## config.mk

```make
export PLATFORM = ihp-sg13g2
export DESIGN_NAME = uart_rx_capture_flat
export DESIGN_NICKNAME = d
export VERILOG_FILES = /design/src/rtl/uart_rx_capture_pkg.sv /design/src/rtl/uart_rx_capture_if.sv /design/src/rtl/uart_rx_capture_disp_shift_reg.sv /design/src/rtl/uart_rx_capture.sv /design/src/flat_wrapper.sv
export SDC_FILE = /design/constraint.sdc
export NUM_CORES = 1
export LEC_CHECK = 0
export BUFFER_PORTS_ARGS = -buffer_cell sg13g2_buf_4
export CORE_UTILIZATION = 44
export DETAILED_ROUTE_END_ITERATION = 12
export PLACE_DENSITY = 0.76
export REMOVE_ABC_BUFFERS = 1
export SLEW_MARGIN = 0
export SYNTH_ARGS = -nofsm -noshare
export SYNTH_HDL_FRONTEND = slang
export SYNTH_HIERARCHICAL = 1
export SYNTH_SLANG_ARGS = --single-unit
```

## constraint.sdc

```tcl
create_clock -name clk -period 0.9 [get_ports clk]
set_input_delay 0.18 -clock clk [delete_from_list [all_inputs] [get_ports clk]]
set_output_delay 0.18 -clock clk [all_outputs]
set_load 0.05 [all_outputs]
```

## src/rtl/uart_rx_capture_pkg.sv

```systemverilog
// Shared types and constants for the UART RX capture stage.
package uart_rx_capture_pkg;

  localparam int unsigned ByteW = 8;

  typedef enum logic [1:0] {
    StIdle = 2'd0,
    StEcho = 2'd1,
    StWait = 2'd2
  } state_e;

endpackage

```

## src/rtl/uart_rx_capture_if.sv

```systemverilog
// UART FIFO handshake bundle: RX pop side and TX push side.
interface uart_rx_capture_if;
  import uart_rx_capture_pkg::*;

  logic             rx_empty;
  logic [ByteW-1:0] r_data;
  logic             rd_uart;
  logic             tx_full;
  logic             wr_uart;
  logic [ByteW-1:0] w_data;

  // master: the capture stage; slave: the FIFO pair
  modport master (
    input  rx_empty,
    input  r_data,
    input  tx_full,
    output rd_uart,
    output wr_uart,
    output w_data
  );

  modport slave (
    output rx_empty,
    output r_data,
    output tx_full,
    input  rd_uart,
    input  wr_uart,
    input  w_data
  );

endinterface

```

## src/rtl/uart_rx_capture_disp_shift_reg.sv

```systemverilog
// Byte-wide shift register feeding the hex display; newest byte lands in [7:0].
module uart_rx_capture_disp_shift_reg
  import uart_rx_capture_pkg::*;
#(
  parameter int unsigned DispW = 16
) (
  input  logic             clk,
  input  logic             reset,
  input  logic             load_i,
  input  logic [ByteW-1:0] byte_i,
  output logic [DispW-1:0] disp_o
);

  logic [DispW-1:0] disp_d, disp_q;
  logic [DispW-1:0] shifted;

  if (DispW > ByteW) begin : g_shift
    assign shifted = {disp_q[DispW-ByteW-1:0], byte_i};
  end else begin : g_single
    assign shifted = byte_i;
  end

  always_comb begin
    disp_d = disp_q;
    if (load_i) begin
      disp_d = shifted;
    end
  end

  always_ff @(posedge clk or posedge reset) begin
    if (reset) begin
      disp_q <= '0;
    end else begin
      disp_q <= disp_d;
    end
  end

  assign disp_o = disp_q;

endmodule

```

## src/rtl/uart_rx_capture.sv

```systemverilog
// Pops bytes from the UART RX FIFO into a display shift register and counts them.
// Optional TX echo of every byte is enabled by defining UART_RX_ECHO_EN.
module uart_rx_capture
  import uart_rx_capture_pkg::*;
#(
  parameter int unsigned DISP_W = 16,
  parameter int unsigned CNT_W  = 8
) (
  input  logic                clk,
  input  logic                reset,
  uart_rx_capture_if.master   bus,
  output logic [DISP_W-1:0]   disp_val,
  output logic [CNT_W-1:0]    byte_cnt,
  output logic                new_byte
);

`ifdef UART_RX_ECHO_EN
  localparam state_e AfterPop = StEcho;
`else
  localparam state_e AfterPop = StWait;
`endif

  state_e           state_q, state_d;
  logic             armed_q;
  logic             take;
  logic             rd_d, rd_q;
  logic             nb_d, nb_q;
  logic [CNT_W-1:0] cnt_d, cnt_q;
`ifdef UART_RX_ECHO_EN
  logic [ByteW-1:0] byte_d, byte_q;
  logic [ByteW-1:0] wdata_d, wdata_q;
  logic             wr_d, wr_q;
`endif

  // armed_q keeps the first edge after reset release strobe-free
  assign take = (state_q == StIdle) && armed_q && !bus.rx_empty;

  always_ff @(posedge clk or posedge reset) begin
    if (reset) begin
      state_q <= StIdle;
      armed_q <= 1'b0;
    end else begin
      state_q <= state_d;
      armed_q <= 1'b1;
    end
  end

  always_comb begin
    state_d = state_q;
    unique case (state_q)
      StIdle: if (take) state_d = AfterPop;
`ifdef UART_RX_ECHO_EN
      StEcho: if (!bus.tx_full) state_d = StWait;
`endif
      StWait: state_d = StIdle;
      default: state_d = StIdle;
    endcase
  end

  always_comb begin
    rd_d  = take;
    nb_d  = take;
    cnt_d = take ? cnt_q + CNT_W'(1) : cnt_q;
`ifdef UART_RX_ECHO_EN
    byte_d  = take ? bus.r_data : byte_q;
    wr_d    = (state_q == StEcho) && !bus.tx_full;
    wdata_d = wr_d ? byte_q : wdata_q;
`endif
  end

  always_ff @(posedge clk or posedge reset) begin
    if (reset) begin
      rd_q    <= 1'b0;
      nb_q    <= 1'b0;
      cnt_q   <= '0;
`ifdef UART_RX_ECHO_EN
      byte_q  <= '0;
      wr_q    <= 1'b0;
      wdata_q <= '0;
`endif
    end else begin
      rd_q    <= rd_d;
      nb_q    <= nb_d;
      cnt_q   <= cnt_d;
`ifdef UART_RX_ECHO_EN
      byte_q  <= byte_d;
      wr_q    <= wr_d;
      wdata_q <= wdata_d;
`endif
    end
  end

  uart_rx_capture_disp_shift_reg #(
    .DispW (DISP_W)
  ) u_disp (
    .clk    (clk),
    .reset  (reset),
    .load_i (take),
    .byte_i (bus.r_data),
    .disp_o (disp_val)
  );

  assign bus.rd_uart = rd_q;
  assign new_byte    = nb_q;
  assign byte_cnt    = cnt_q;

`ifdef UART_RX_ECHO_EN
  assign bus.wr_uart = wr_q;
  assign bus.w_data  = wdata_q;
`else
  logic unused_tx_full;
  assign unused_tx_full = bus.tx_full;
  assign bus.wr_uart    = 1'b0;
  assign bus.w_data     = '0;
`endif

endmodule

```

## src/flat_wrapper.sv

```systemverilog
// flat-port wrapper written by rule: the top's interface ports become plain ports
module uart_rx_capture_flat import uart_rx_capture_pkg::*;
#(
  parameter int unsigned DISP_W = 16,
  parameter int unsigned CNT_W  = 8
)
  (clk, reset, disp_val, byte_cnt, new_byte, bus_rx_empty, bus_r_data, bus_tx_full, bus_rd_uart, bus_wr_uart, bus_w_data);
  uart_rx_capture_if bus_i ();
  input  logic clk;
  input  logic reset;
  output logic [DISP_W-1:0] disp_val;
  output logic [CNT_W-1:0] byte_cnt;
  output logic new_byte;
  input wire logic [$bits(bus_i.rx_empty)-1:0] bus_rx_empty;
  input wire logic [$bits(bus_i.r_data)-1:0] bus_r_data;
  input wire logic [$bits(bus_i.tx_full)-1:0] bus_tx_full;
  output wire logic [$bits(bus_i.rd_uart)-1:0] bus_rd_uart;
  output wire logic [$bits(bus_i.wr_uart)-1:0] bus_wr_uart;
  output wire logic [$bits(bus_i.w_data)-1:0] bus_w_data;
  assign bus_i.rx_empty = bus_rx_empty;
  assign bus_i.r_data = bus_r_data;
  assign bus_i.tx_full = bus_tx_full;
  assign bus_rd_uart = bus_i.rd_uart;
  assign bus_wr_uart = bus_i.wr_uart;
  assign bus_w_data = bus_i.w_data;
  uart_rx_capture #(.DISP_W(DISP_W), .CNT_W(CNT_W)) u_core (.clk(clk), .reset(reset), .bus(bus_i), .disp_val(disp_val), .byte_cnt(byte_cnt), .new_byte(new_byte));
endmodule
```

-- Word-level counts from Yosys, hierarchy flattened
Cells that the tools add are included.
- bits of input ports: 12
- bits in registers: 28
- logic and storage cells: 13
- add/subtract/negate cells: 1
- eq/ne operators: 1
- multiplexer cells: 2
- reductions and logical operators: 4
- operator list (operator ; number):
    $add A8 B1 Y8 const B ; 1
    $mux W2 ; 2
    $logic_and A1 B1 Y1 ; 2
    $logic_not A2 Y1 ; 1
    $ne A2 B1 Y1 const B ; 1
    $logic_not A1 Y1 ; 1

-- Depth between registers and ports, before layout
Gate-level depths: netlist of run 1.
- depth after elaboration: 5
- mapped depth: 5
- mapped depth without buffers: 4

-- Hierarchy
Netlist of run 1, hierarchy kept.
- modules (own cells, without submodules) (module ; area an instance (um2) ; instances ; cells each):
    uart_rx_capture_disp_shift_reg ; 1181.2 ; 1 ; 35
    uart_rx_capture ; 894.5 ; 1 ; 46

-- Least setup slack after synthesis of run 1
OpenSTA, ideal clock, no wires.
- path kind: register -> register
- start point: register u_core.cnt_q[0] (netlist: u_core/byte_cnt[0])
- end point: register u_core.cnt_q[7] (netlist: u_core/byte_cnt[7])
- required time: 771 ps
- path slack: -112 ps
- setup time: 129 ps
- arrival time: 883 ps
- buffers on the path: 0
- stages on the path, launching flop included: 5
- path through: dfrbpq_1 -> nand2_1 -> nor4_2 -> nand3_1 -> xnor2_1
- longest elaborated chain between the ends: 1
- RTL lines (what ; RTL line ; source):
    start, declared ; uart_rx_capture.sv:28 ; logic [CNT_W-1:0] cnt_d, cnt_q;
    start signal, assigned ; uart_rx_capture.sv:84 ; cnt_q <= cnt_d;
    $add A8 B1 Y8 ; uart_rx_capture.sv:63 ; cnt_d = take ? cnt_q + CNT_W'(1) : cnt_q;
No other way between the ends.
A chain may end at the register's enable or synchronous reset.

-- Worst setup path in the final report of run 1
- start point: register u_core.state_q[1]
- end point: register u_core.u_disp.disp_q[0] (netlist: u_core/u_disp/disp_o[0])
- longest elaborated chain between the ends: 3
- RTL lines (what ; RTL line ; source):
    start, declared ; uart_rx_capture.sv:23 ; state_e state_q, state_d;
    start signal, assigned ; uart_rx_capture.sv:40 ; state_q <= StIdle;
    start signal, assigned ; uart_rx_capture.sv:43 ; state_q <= state_d;
    $logic_not A2 Y1 ; uart_rx_capture.sv:36 ; assign take = (state_q == StIdle) && armed_q && !bus.rx_empty;
    $logic_and A1 B1 Y1 (2 in a row) ; uart_rx_capture.sv:36 ;
    via u_core.nb_d ; uart_rx_capture.sv:27 ; logic nb_d, nb_q;
    end signal, assigned ; uart_rx_capture_disp_shift_reg.sv:34 ; disp_q <= disp_d;
    end, declared ; uart_rx_capture_disp_shift_reg.sv:14 ; logic [DispW-1:0] disp_d, disp_q;
The timed path passes the listed nets, and every way through them passes these cells.

==> results of run 1 <==
[worst reg2reg max path, stage delays in order, from the launching register on]
cell,delay (ps)
dfrbpq_1,180
nand2b_2,130
nor2_2,110
buf_8,110
buf_8,80
mux2_2,170
[state kept, by name, summed over array words and instances (netlist names)]
name                  flops
u_core/u_disp/disp_o     16
u_core/byte_cnt           8
u_core/armed_q            1
u_core/new_byte           1
u_core/state_q            1
[final cells by class]
type	instances	share of cell area
inverter	2	0.00394
sequential	27	0.479
timing repair buffer	50	0.268
clock buffer	5	0.0164
tie	10	0.0263
clock inverter	1	0.00197
multi-input combinational	38	0.204
[through the flow]
stage,instance area (um^2),util,setup slack (ps),instances,hold WS [ps]
after global routing,2760,0.630,-21.6,133,96.0
after global placement,2610,0.596,25.0,123,274
after CTS,2660,0.608,-18.7,129,108
final,2760,0.630,9.09,133,118
after detailed placement,2610,0.596,-3.56,123,279
after floorplan,1970,-,-171,77,236
[cell families after synthesis]
logic type / synth area share
buffers and inverters: 0.0839
flip-flops: 0.637
XOR/XNOR: 0.0559
other: 0.00699
AND/OR/NAND/NOR: 0.0708
multiplexers: 0.145
[how the worst max path moves through the flow]
stage / from / end / slack, ps / cells past startpoint
after global routing: u_core/state_q[1] / u_core/u_disp/disp_o[3] / -20 / 5
final: u_core/state_q[1] / u_core/u_disp/disp_o[0] / 9 / 5
after global placement: u_core/state_q[1] / u_core/u_disp/disp_o[1] / 30 / 4
after floorplan: u_core/state_q[1] / u_core/byte_cnt[4] / -170 / 4
after detailed placement: u_core/state_q[1] / u_core/u_disp/disp_o[1] / -4 / 4
after CTS: u_core/state_q[1] / u_core/u_disp/disp_o[0] / -20 / 4
[power groups by stage]
stage / clock network (mW) / logic (mW) / registers, mW
floorplan: 0 / 0.253 / 2.62
global placement: 0 / 1.23 / 2.12
detailed placement: 0 / 1.25 / 2.14
CTS: 0.360 / 1.26 / 2.11
global route: 0.399 / 1.36 / 2.13
finish: 0.347 / 1.29 / 2.10
[layout by cell type, fill, tap and decap left out]
cell type  count
and2_1         1
nor2_1         1
buf_8          7
nand3_1        1
dfrbpq_1      27
tielo          9
buf_1          6
and3_1         1
nand2b_2       1
buf_4         36
nand2b_1       1
tiehi          1
nor3_1         1
mux2_2         6
xor2_1         5
inv_1          3
buf_2          6
nand2_1        4
and4_1         1
mux2_1        10
xnor2_1        3
nor4_2         1
nor2_2         1
[per-layer routing]
metal / GRT usage / wire length (um) / vias to the layer above
Metal1: - / - / 374
Metal3: 0.0794 / 1620 / 2
Metal4: 0 / 3 / 0
Metal2: 0.118 / 1860 / 308
Metal5: 0 / 0 / -
[repair_timing]
action | CTS | global route
endpoints found under the setup margin | 10 | 23
pin swaps | 0 | 2
resized for setup | 0 | 8
setup buffers | 0 | 4
gates cloned | 0 | 0
==> results.sh, run 1 <==
export IMPL_critPathTopFamily="simple AND/OR/NAND/NOR gates"
export IMPL_hold_viol_final=0
export IMPL_ir_worst_vdd_v=0.00401
export IMPL_setup_violations_final=0
export IMPL_dr_pass1_iters=3
export IMPL_synth_area_um2=2080
export IMPL_die_w_um=104
export IMPL_clk_latency_ps=210
export IMPL_antenna_found_initial=0
export IMPL_p_seq_frac=0.562
export IMPL_crit_required_ps=1000
export IMPL_n_fill_cell=212
export IMPL_synth_top_flop_cell="dfrbpq_1"
export IMPL_max_stage_delay_ps=180
export IMPL_swShare=0.296
export IMPL_grt_max_degree=9
export IMPL_r2r_cells=5
export IMPL_multi_input_area_um2=564
export IMPL_clock_sinks=27
export IMPL_overflow=0
export IMPL_area_growth_pct=33.0
export IMPL_cap_violations=0
export IMPL_rows=17
export IMPL_p_leak_nw=126
export IMPL_start_util=0.474
export IMPL_regArea_um2=1320
export IMPL_gp_congestion=0.485
export IMPL_cp_start_kind="flip-flop"
export IMPL_grt_pass1_wl_mm=5.34
export IMPL_layout_nets=146
export IMPL_fmax_mhz=1120
export IMPL_synthCells=81
export IMPL_via_count=684
export IMPL_clk_path_buf_depth=2
export IMPL_drc=0
export IMPL_drive_gt1_frac=0.436
export IMPL_grt_pass1_vias=749
export IMPL_timing_rr_end="u_core/u_disp/disp_o[0]"
export IMPL_dieArea_um2=10800
export IMPL_p_int_mw=2.63
export IMPL_status="complete, no violations"
export IMPL_crit_arrival_ps=990
export IMPL_power_frac_clock=0.093
export IMPL_ys_types=21
export IMPL_critPathBufInv=2
export IMPL_tightest_slew_ps=158
export IMPL_wl_per_cell_um=26.1
export IMPL_layout_min_cycle_time_ps=891
export IMPL_coreArea_um2=4380
export IMPL_worstHoldPathCells=2
export IMPL_seq_area_frac_synth=0.637
export IMPL_switchingPower_mw=1.11
export IMPL_postCtsHoldBufs=0
export IMPL_netlist_area_leader_share=0.637
export IMPL_path_cells="nand2b_2 -> nor2_2 -> buf_8 -> buf_8 -> mux2_2"
export IMPL_clock_skew_final_ps=3.13
export IMPL_p_total_mw=3.74
export IMPL_power_density_nw_per_um2=1350
export IMPL_rr_startpoint="u_core/state_q[1]"
export IMPL_io_pins=47
export IMPL_end_kind="flip-flop"
export IMPL_numCtsBuffers=5
export IMPL_cts_tree="built"
export IMPL_dp_hpwl_mm=2.84
export IMPL_slowest_stage="dfrbpq_1"
export IMPL_cts_root_buf="buf_2"
export IMPL_ant_nets=0
export IMPL_holdPathEnd="u_core/state_q[1]"
export IMPL_cp_common_cell="buf_8"
export IMPL_drt_first_iter_violations=20
export IMPL_synth_area_per_cell_um2=25.6
export IMPL_ys_warn_count=5
export IMPL_wl_mm=3.48
export IMPL_setup_worst_path_class="reg2reg"
export IMPL_ff2ff_setup_slack_ps=9
export IMPL_finalSetupTns_ps=0
export IMPL_clk_pin_slew_ps=70
export IMPL_rsz0062_at_grt="yes"
export IMPL_hp_start="bus_rx_empty"
export IMPL_via_per_inst=5.14
export IMPL_synth_seq_cells=27
export IMPL_worstPathMaxFanout=7
export IMPL_pwr_share_comb=0.345
export IMPL_cts_max_level=2
export IMPL_drv_fanout=0
export IMPL_yosysTopAreaCell="dfrbpq_1"
export IMPL_maxSlewHeadroom=0.937
export IMPL_grt_use_total=0.0482
export IMPL_ys_top_cells_by_count="dfrbpq_1 (27), buf_1 (10), mux2_1 (10)"
export IMPL_yosysMostFrequentCell="dfrbpq_1"
export IMPL_die_h_um=104
export IMPL_report_final_slew_viol_count=0
export IMPL_synth_area_leaders="dfrbpq_1 (64%), mux2_1 (8.7%), mux2_2 (5.8%)"
export IMPL_tapCellCount=0
export IMPL_hold_class="in2reg"
export IMPL_port_buffers=36
export IMPL_diodes=0
export IMPL_timing_final_crit_share=0.990
No activity file was read; power rests on OpenSTA's default activity.
==> run 2, diff against run 1 <==
--- a/config.mk
+++ b/config.mk
@@ -9,7 +9,6 @@
 export CORE_UTILIZATION = 44
 export DETAILED_ROUTE_END_ITERATION = 12
 export PLACE_DENSITY = 0.76
-export REMOVE_ABC_BUFFERS = 1
 export SLEW_MARGIN = 0
 export SYNTH_ARGS = -nofsm -noshare
 export SYNTH_HDL_FRONTEND = slang
==> run 2 against run 1 <==
  * Combinational power down 10%
  * Power is 1.9% lower
  * Clock skew up 5.6 ps
  * Count of clock-buffer cells in the layout stayed put
==> results.sh, run 2 (synthesis results as in run 1) <==
export IMPL_wl_mm=3.31
export IMPL_power_frac_clock=0.092
export IMPL_layout_nets=139
export IMPL_hold_viol_final=0
export IMPL_layout_min_cycle_time_ps=882
export IMPL_timing_final_crit_share=0.980
export IMPL_clk_pin_slew_ps=70
export IMPL_p_leak_nw=127
export IMPL_r2r_cells=4
export IMPL_port_buffers=36
export IMPL_rr_startpoint="u_core/state_q[1]"
export IMPL_timing_rr_end="u_core/u_disp/disp_o[2]"
export IMPL_grt_pass1_vias=742
export IMPL_grt_max_degree=9
export IMPL_mostFrequentLayoutCells="buf_4 (36), dfrbpq_1 (22), mux2_1 (10), tielo (9)"
export IMPL_die_h_um=104
export IMPL_pre_cts_ws_ps=20.0
export IMPL_gp_congestion=0.532
export IMPL_crit_required_ps=990
export IMPL_diodes=0
export IMPL_layout_cells_non_filler=126
export IMPL_io_pins=47
export IMPL_hold_class="in2reg"
export IMPL_via_count=632
export IMPL_grt_pass1_wl_mm=5.07
export IMPL_drive_gt1_frac=0.484
export IMPL_tapCellCount=0
export IMPL_p_seq_frac=0.592
export IMPL_metal3WireLength_mm=1.41
export IMPL_slowest_stage="dfrbpq_1"
export IMPL_swShare=0.292
export IMPL_worstPathMaxFanout=8
export IMPL_drt_first_iter_violations=30
export IMPL_clk_latency_ps=200
export IMPL_pwr_share_comb=0.316
export IMPL_cp_start_kind="flip-flop"
export IMPL_largest_reg_flops=16
export IMPL_antenna_found_initial=0
export IMPL_ir_worst_vdd_v=0.00988
export IMPL_worstHoldPathCells=2
export IMPL_crit_arrival_ps=970
export IMPL_fmax_mhz=1130
export IMPL_end_kind="flip-flop"
export IMPL_numCtsBuffers=5
export IMPL_clock_sinks=27
export IMPL_grt_use_total=0.0458
export IMPL_drc=0
export IMPL_layout_setup_ws_ps=18.2
export IMPL_dp_hpwl_mm=2.76
export IMPL_clk_path_buf_depth=2
export IMPL_drv_fanout=0
export IMPL_rsz0062_at_grt="yes"
export IMPL_coreArea_um2=4380
export IMPL_cts_tree="built"
export IMPL_dr_wl_metal4_um=17
export IMPL_power_density_nw_per_um2=1370
export IMPL_finalSetupTns_ps=0
export IMPL_maxSlewHeadroom=0.912
export IMPL_ff2ff_setup_slack_ps=20
export IMPL_holdPathEnd="u_core/state_q[1]"
export IMPL_regArea_um2=1330
export IMPL_multi_input_area_um2=568
export IMPL_layout_commonest_cell="buf_4"
export IMPL_cts_root_buf="buf_2"
export IMPL_tightest_slew_ps=220
export IMPL_dp_cells=120
export IMPL_cts_max_level=2
export IMPL_report_final_slew_viol_count=0
export IMPL_n_fill_cell=222
export IMPL_setup_violations_final=0
export IMPL_wl_metal2_mm=1.89
export IMPL_dr_pass1_iters=6
export IMPL_status="complete, no violations"
export IMPL_cap_violations=0
export IMPL_dieArea_um2=10800
export IMPL_die_w_um=104
export IMPL_clock_skew_final_ps=8.71
export IMPL_p_int_mw=2.60
export IMPL_switchingPower_mw=1.07
export IMPL_ant_nets=0
export IMPL_hp_start="bus_rx_empty"
export IMPL_area_growth_pct=28.8
export IMPL_wl_per_cell_um=26.3
export IMPL_max_stage_delay_ps=190
export IMPL_rows=17
export IMPL_via_per_inst=5.02
export IMPL_setup_worst_path_class="reg2reg"
export IMPL_overflow=0
export IMPL_path_cells="nand2b_2 -> nor2_2 -> buf_8 -> mux2_2"
export IMPL_start_util=0.474
export IMPL_cts_setup_buffers=0
-- run 2: cell count changes in the layout (fill, tap and decap cells not counted) --
cell	change
nand2_2	+1
buf_8	-3
nand2_1	-1
dfrbpq_1	-5
buf_1	-4
dfrbpq_2	+5
-- run 2: worst max-delay path by stage --
stage,cells past startpoint,start,end,slack (ps)
after floorplan,4,u_core/byte_cnt[2],u_core/byte_cnt[7],10
after global placement,4,u_core/state_q[1],u_core/u_disp/disp_o[11],20
after detailed placement,4,u_core/state_q[1],u_core/u_disp/disp_o[11],20
after CTS,4,u_core/state_q[1],u_core/u_disp/disp_o[2],1
after global routing,4,u_core/state_q[1],u_core/u_disp/disp_o[11],-20
final,4,u_core/state_q[1],u_core/u_disp/disp_o[2],20
-- run 2: power groups by stage --
stage          logic [mW]  clock network, mW  registers (mW)
2_1_floorplan       0.285                  0            2.64
3_3_place_gp         1.16                  0            2.19
4_1_cts              1.18              0.352            2.18
6_report             1.16              0.337            2.17
3_5_place_dp         1.18                  0            2.20
5_1_grt              1.21              0.390            2.20
-- run 2: final cells by class --
type,instances,area share
clock inverters,1,0.00204
multi-input cells,38,0.212
repair buffers,43,0.239
clock buffers,5,0.0170
tie cells,10,0.0271
flip-flops and latches,27,0.498
inverters,2,0.00407
-- run 2: worst max-delay path: cells and delay by family (launching register included) --
family	cells	cell delay [ps]
AND/OR/NAND/NOR	2	280
buffers and inverters	1	130
flip-flops	1	190
multiplexers	1	170
-- run 2: metal layers --
layer   global-route usage  share of wire
Metal3              0.0744           0.42
Metal4                   0         0.0051
Metal5                   0              0
Metal2               0.114           0.57
-- run 2: through the flow --
stage	instance area [um^2]	hold WS, ps	power [mW]	util
2_1_floorplan	2140	236	2.92	-
5_1_grt	2670	91.0	3.81	0.611
6_report	2670	113	3.67	0.611
3_3_place_gp	2620	273	3.35	0.598
3_5_place_dp	2620	274	3.38	0.598
4_1_cts	2670	105	3.70	0.610
-- run 2: timing repair --
item,4_1_cts,5_1_grt
setup endpoints to repair,2,10
resized for setup,1,1
hold buffers,0,0
hold endpoints to repair,0,0
pin swaps,1,2
==> run 3, diff against run 2 <==
--- a/config.mk
+++ b/config.mk
@@ -6,9 +6,10 @@
 export NUM_CORES = 1
 export LEC_CHECK = 0
 export BUFFER_PORTS_ARGS = -buffer_cell sg13g2_buf_4
-export CORE_UTILIZATION = 44
+export CORE_UTILIZATION = 50
+export CTS_BUF_LIST = sg13g2_buf_2
 export DETAILED_ROUTE_END_ITERATION = 12
-export PLACE_DENSITY = 0.76
+export PLACE_DENSITY = 0.82
 export SLEW_MARGIN = 0
 export SYNTH_ARGS = -nofsm -noshare
 export SYNTH_HDL_FRONTEND = slang
==> constraint.sdc (replaced) <==
create_clock -name clk -period 1 [get_ports clk]
set_input_delay 0.2 -clock clk [delete_from_list [all_inputs] [get_ports clk]]
set_output_delay 0.2 -clock clk [all_outputs]
set_load 0.05 [all_outputs]
==> run 3 against run 2 <==
  * First-iteration DRC count unchanged
  * Die area decreased by 8.0%
  * Critical path depth unchanged
  * Power is 9.4% lower
  * Flip-flop and latch count is the same
  * Critical path type unchanged
  * Critical endpoint unchanged
==> results.sh, run 3 (synthesis results as in run 1) <==
export IMPL_status="complete, no violations"
export IMPL_gp_congestion=0.539
export IMPL_clk_path_buf_depth=2
export IMPL_power_frac_clock=0.106
export IMPL_largest_reg_flops=16
export IMPL_dr_pass1_iters=4
export IMPL_rsz0062_at_grt="no"
export IMPL_max_stage_delay_ps=190
export IMPL_cap_violations=0
export IMPL_design_area_um2=2640
export IMPL_clock_sinks=27
export IMPL_drv_fanout=0
export IMPL_rows=16
export IMPL_via_per_inst=5.11
export IMPL_worstPathMaxFanout=6
export IMPL_clock_skew_final_ps=7.77
export IMPL_timing_final_crit_share=0.904
export IMPL_drt_first_iter_violations=30
export IMPL_antenna_found_initial=0
export IMPL_die_h_um=99.4
export IMPL_n_fill_cell=175
export IMPL_cts_tree="built"
export IMPL_pwr_share_comb=0.310
export IMPL_hold_viol_final=0
export IMPL_startpoint="u_core/state_q[1]"
export IMPL_port_buffers=36
export IMPL_diodes=0
export IMPL_overflow=0
export IMPL_layout_nets=138
export IMPL_clk_latency_ps=210
export IMPL_cp_start_kind="flip-flop"
export IMPL_ir_worst_vdd_v=0.0137
export IMPL_finalSetupTns_ps=0
export IMPL_slowest_stage="mux2_2"
export IMPL_timing_rr_end="u_core/u_disp/disp_o[2]"
export IMPL_layout_min_cycle_time_ps=904
export IMPL_placed_area_um2=2560
export IMPL_tapCellCount=0
export IMPL_via_count=649
export IMPL_dieArea_um2=9890
export IMPL_grt_use_total=0.0503
export IMPL_mostFrequentLayoutCells="buf_4 (37), dfrbpq_1 (25), mux2_1 (10), buf_2 (9), tielo (9)"
export IMPL_r2r_cells=4
export IMPL_report_final_slew_viol_count=0
export IMPL_post_cts_resized=0
export IMPL_critPathTopFamily="simple AND/OR/NAND/NOR gates"
export IMPL_start_util=0.538
export IMPL_worstHoldPathCells=2
export IMPL_p_seq_frac=0.584
export IMPL_hold_class="in2reg"
export IMPL_endpoint="u_core/u_disp/disp_o[2]"
export IMPL_drive_gt1_frac=0.457
export IMPL_crit_arrival_ps=1010
export IMPL_ff2ff_setup_slack_ps=100
export IMPL_layout_commonest_cell="buf_4"
export IMPL_grt_max_degree=9
export IMPL_maxSlewHeadroom=0.923
export IMPL_crit_required_ps=1110
export IMPL_cts_root_buf="buf_2"
export IMPL_tightest_slew_ps=192
export IMPL_worstSetupPathDepth=4
export IMPL_metal4_usage=0
export IMPL_drc=0
export IMPL_p_int_mw=2.35
export IMPL_path_cells="nand2b_2 -> nor2_2 -> buf_2 -> mux2_2"
export IMPL_cts_setup_buffers=0
export IMPL_p_leak_nw=97.3
export IMPL_swShare=0.292
export IMPL_die_w_um=99.4
export IMPL_power_density_nw_per_um2=1260
export IMPL_dp_hpwl_mm=2.63
export IMPL_critPathBufInv=1
export IMPL_grt_pass1_vias=739
export IMPL_io_pins=47
export IMPL_numCtsBuffers=5
export IMPL_coreArea_um2=3860
export IMPL_clk_pin_slew_ps=80
export IMPL_grtUsagemetal2=0.120
export IMPL_grt_pass1_wl_mm=4.95
export IMPL_ant_nets=0
export IMPL_wl_mm=3.19
export IMPL_postCtsHoldBufs=0
export IMPL_busiest_layer="Metal2"
export IMPL_end_kind="flip-flop"
export IMPL_setup_violations_final=0
export IMPL_cts_max_level=2
export IMPL_rr_startpoint="u_core/state_q[1]"
export IMPL_area_growth_pct=27.0
export IMPL_setup_worst_path_class="reg2reg"
export IMPL_switchingPower_mw=0.972
export IMPL_gr_usage_metal3=0.0851
export IMPL_fmax_mhz=1110
export IMPL_wl_per_cell_um=25.1
==> run 3: power by group through the flow <==
stage          Clock [mW]  Combinational, mW  Sequential (mW)
2_1_floorplan           0              0.257             2.36
3_3_place_gp            0               1.03             1.96
3_5_place_dp            0               1.04             1.97
4_1_cts             0.362               1.04             1.95
5_1_grt             0.406               1.08             1.97
6_report            0.354               1.03             1.94
==> run 3: layout make-up <==
class	instances	area (um^2)	area share
timing repair buffer	42	593	0.225
clock buffer	7	63.5	0.0241
sequential	27	1330	0.503
tie	10	72.6	0.0275
clock inverter	1	5.44	0.00206
inverter	2	10.9	0.00413
multi-input combinational	38	564	0.214
==> run 3: how the worst min path moves through the flow <==
stage,startpoint,endpoint,slack [ps]
finish,bus_rx_empty,u_core/state_q[1],140
global route,bus_rx_empty,u_core/state_q[1],100
CTS,bus_rx_empty,u_core/state_q[1],130
detailed placement,u_core/byte_cnt[7],u_core/byte_cnt[7],280
global placement,u_core/byte_cnt[7],u_core/byte_cnt[7],270
floorplan,bus_rx_empty,u_core/state_q[1],260
==> run 3: routing by layer <==
metal   wire, um  part of all wire  up-vias
Metal1         -                 -      357
Metal2      1600              0.50      288
Metal3      1580              0.49        4
Metal4        12            0.0038        0
Metal5         0                 0        -
==> run 3: worst reg2reg max path, delay by kind of cell, from the launching register on <==
kind	cells	stage delay, ps
and+or+nand+nor	2	270
buffers and inverters	1	170
muxes	1	190
DFF	1	180
==> run 3: metrics by stage <==
step	hold slack, ps	util	worst slack (ps)	power, mW	cells
floorplan	256	-	35.0	2.62	89
global placement	272	0.664	87.8	2.99	119
detailed placement	283	0.664	61.0	3.02	119
CTS	131	0.681	56.7	3.35	127
global route	101	0.683	13.8	3.45	127
finish	137	0.683	96.3	3.32	127
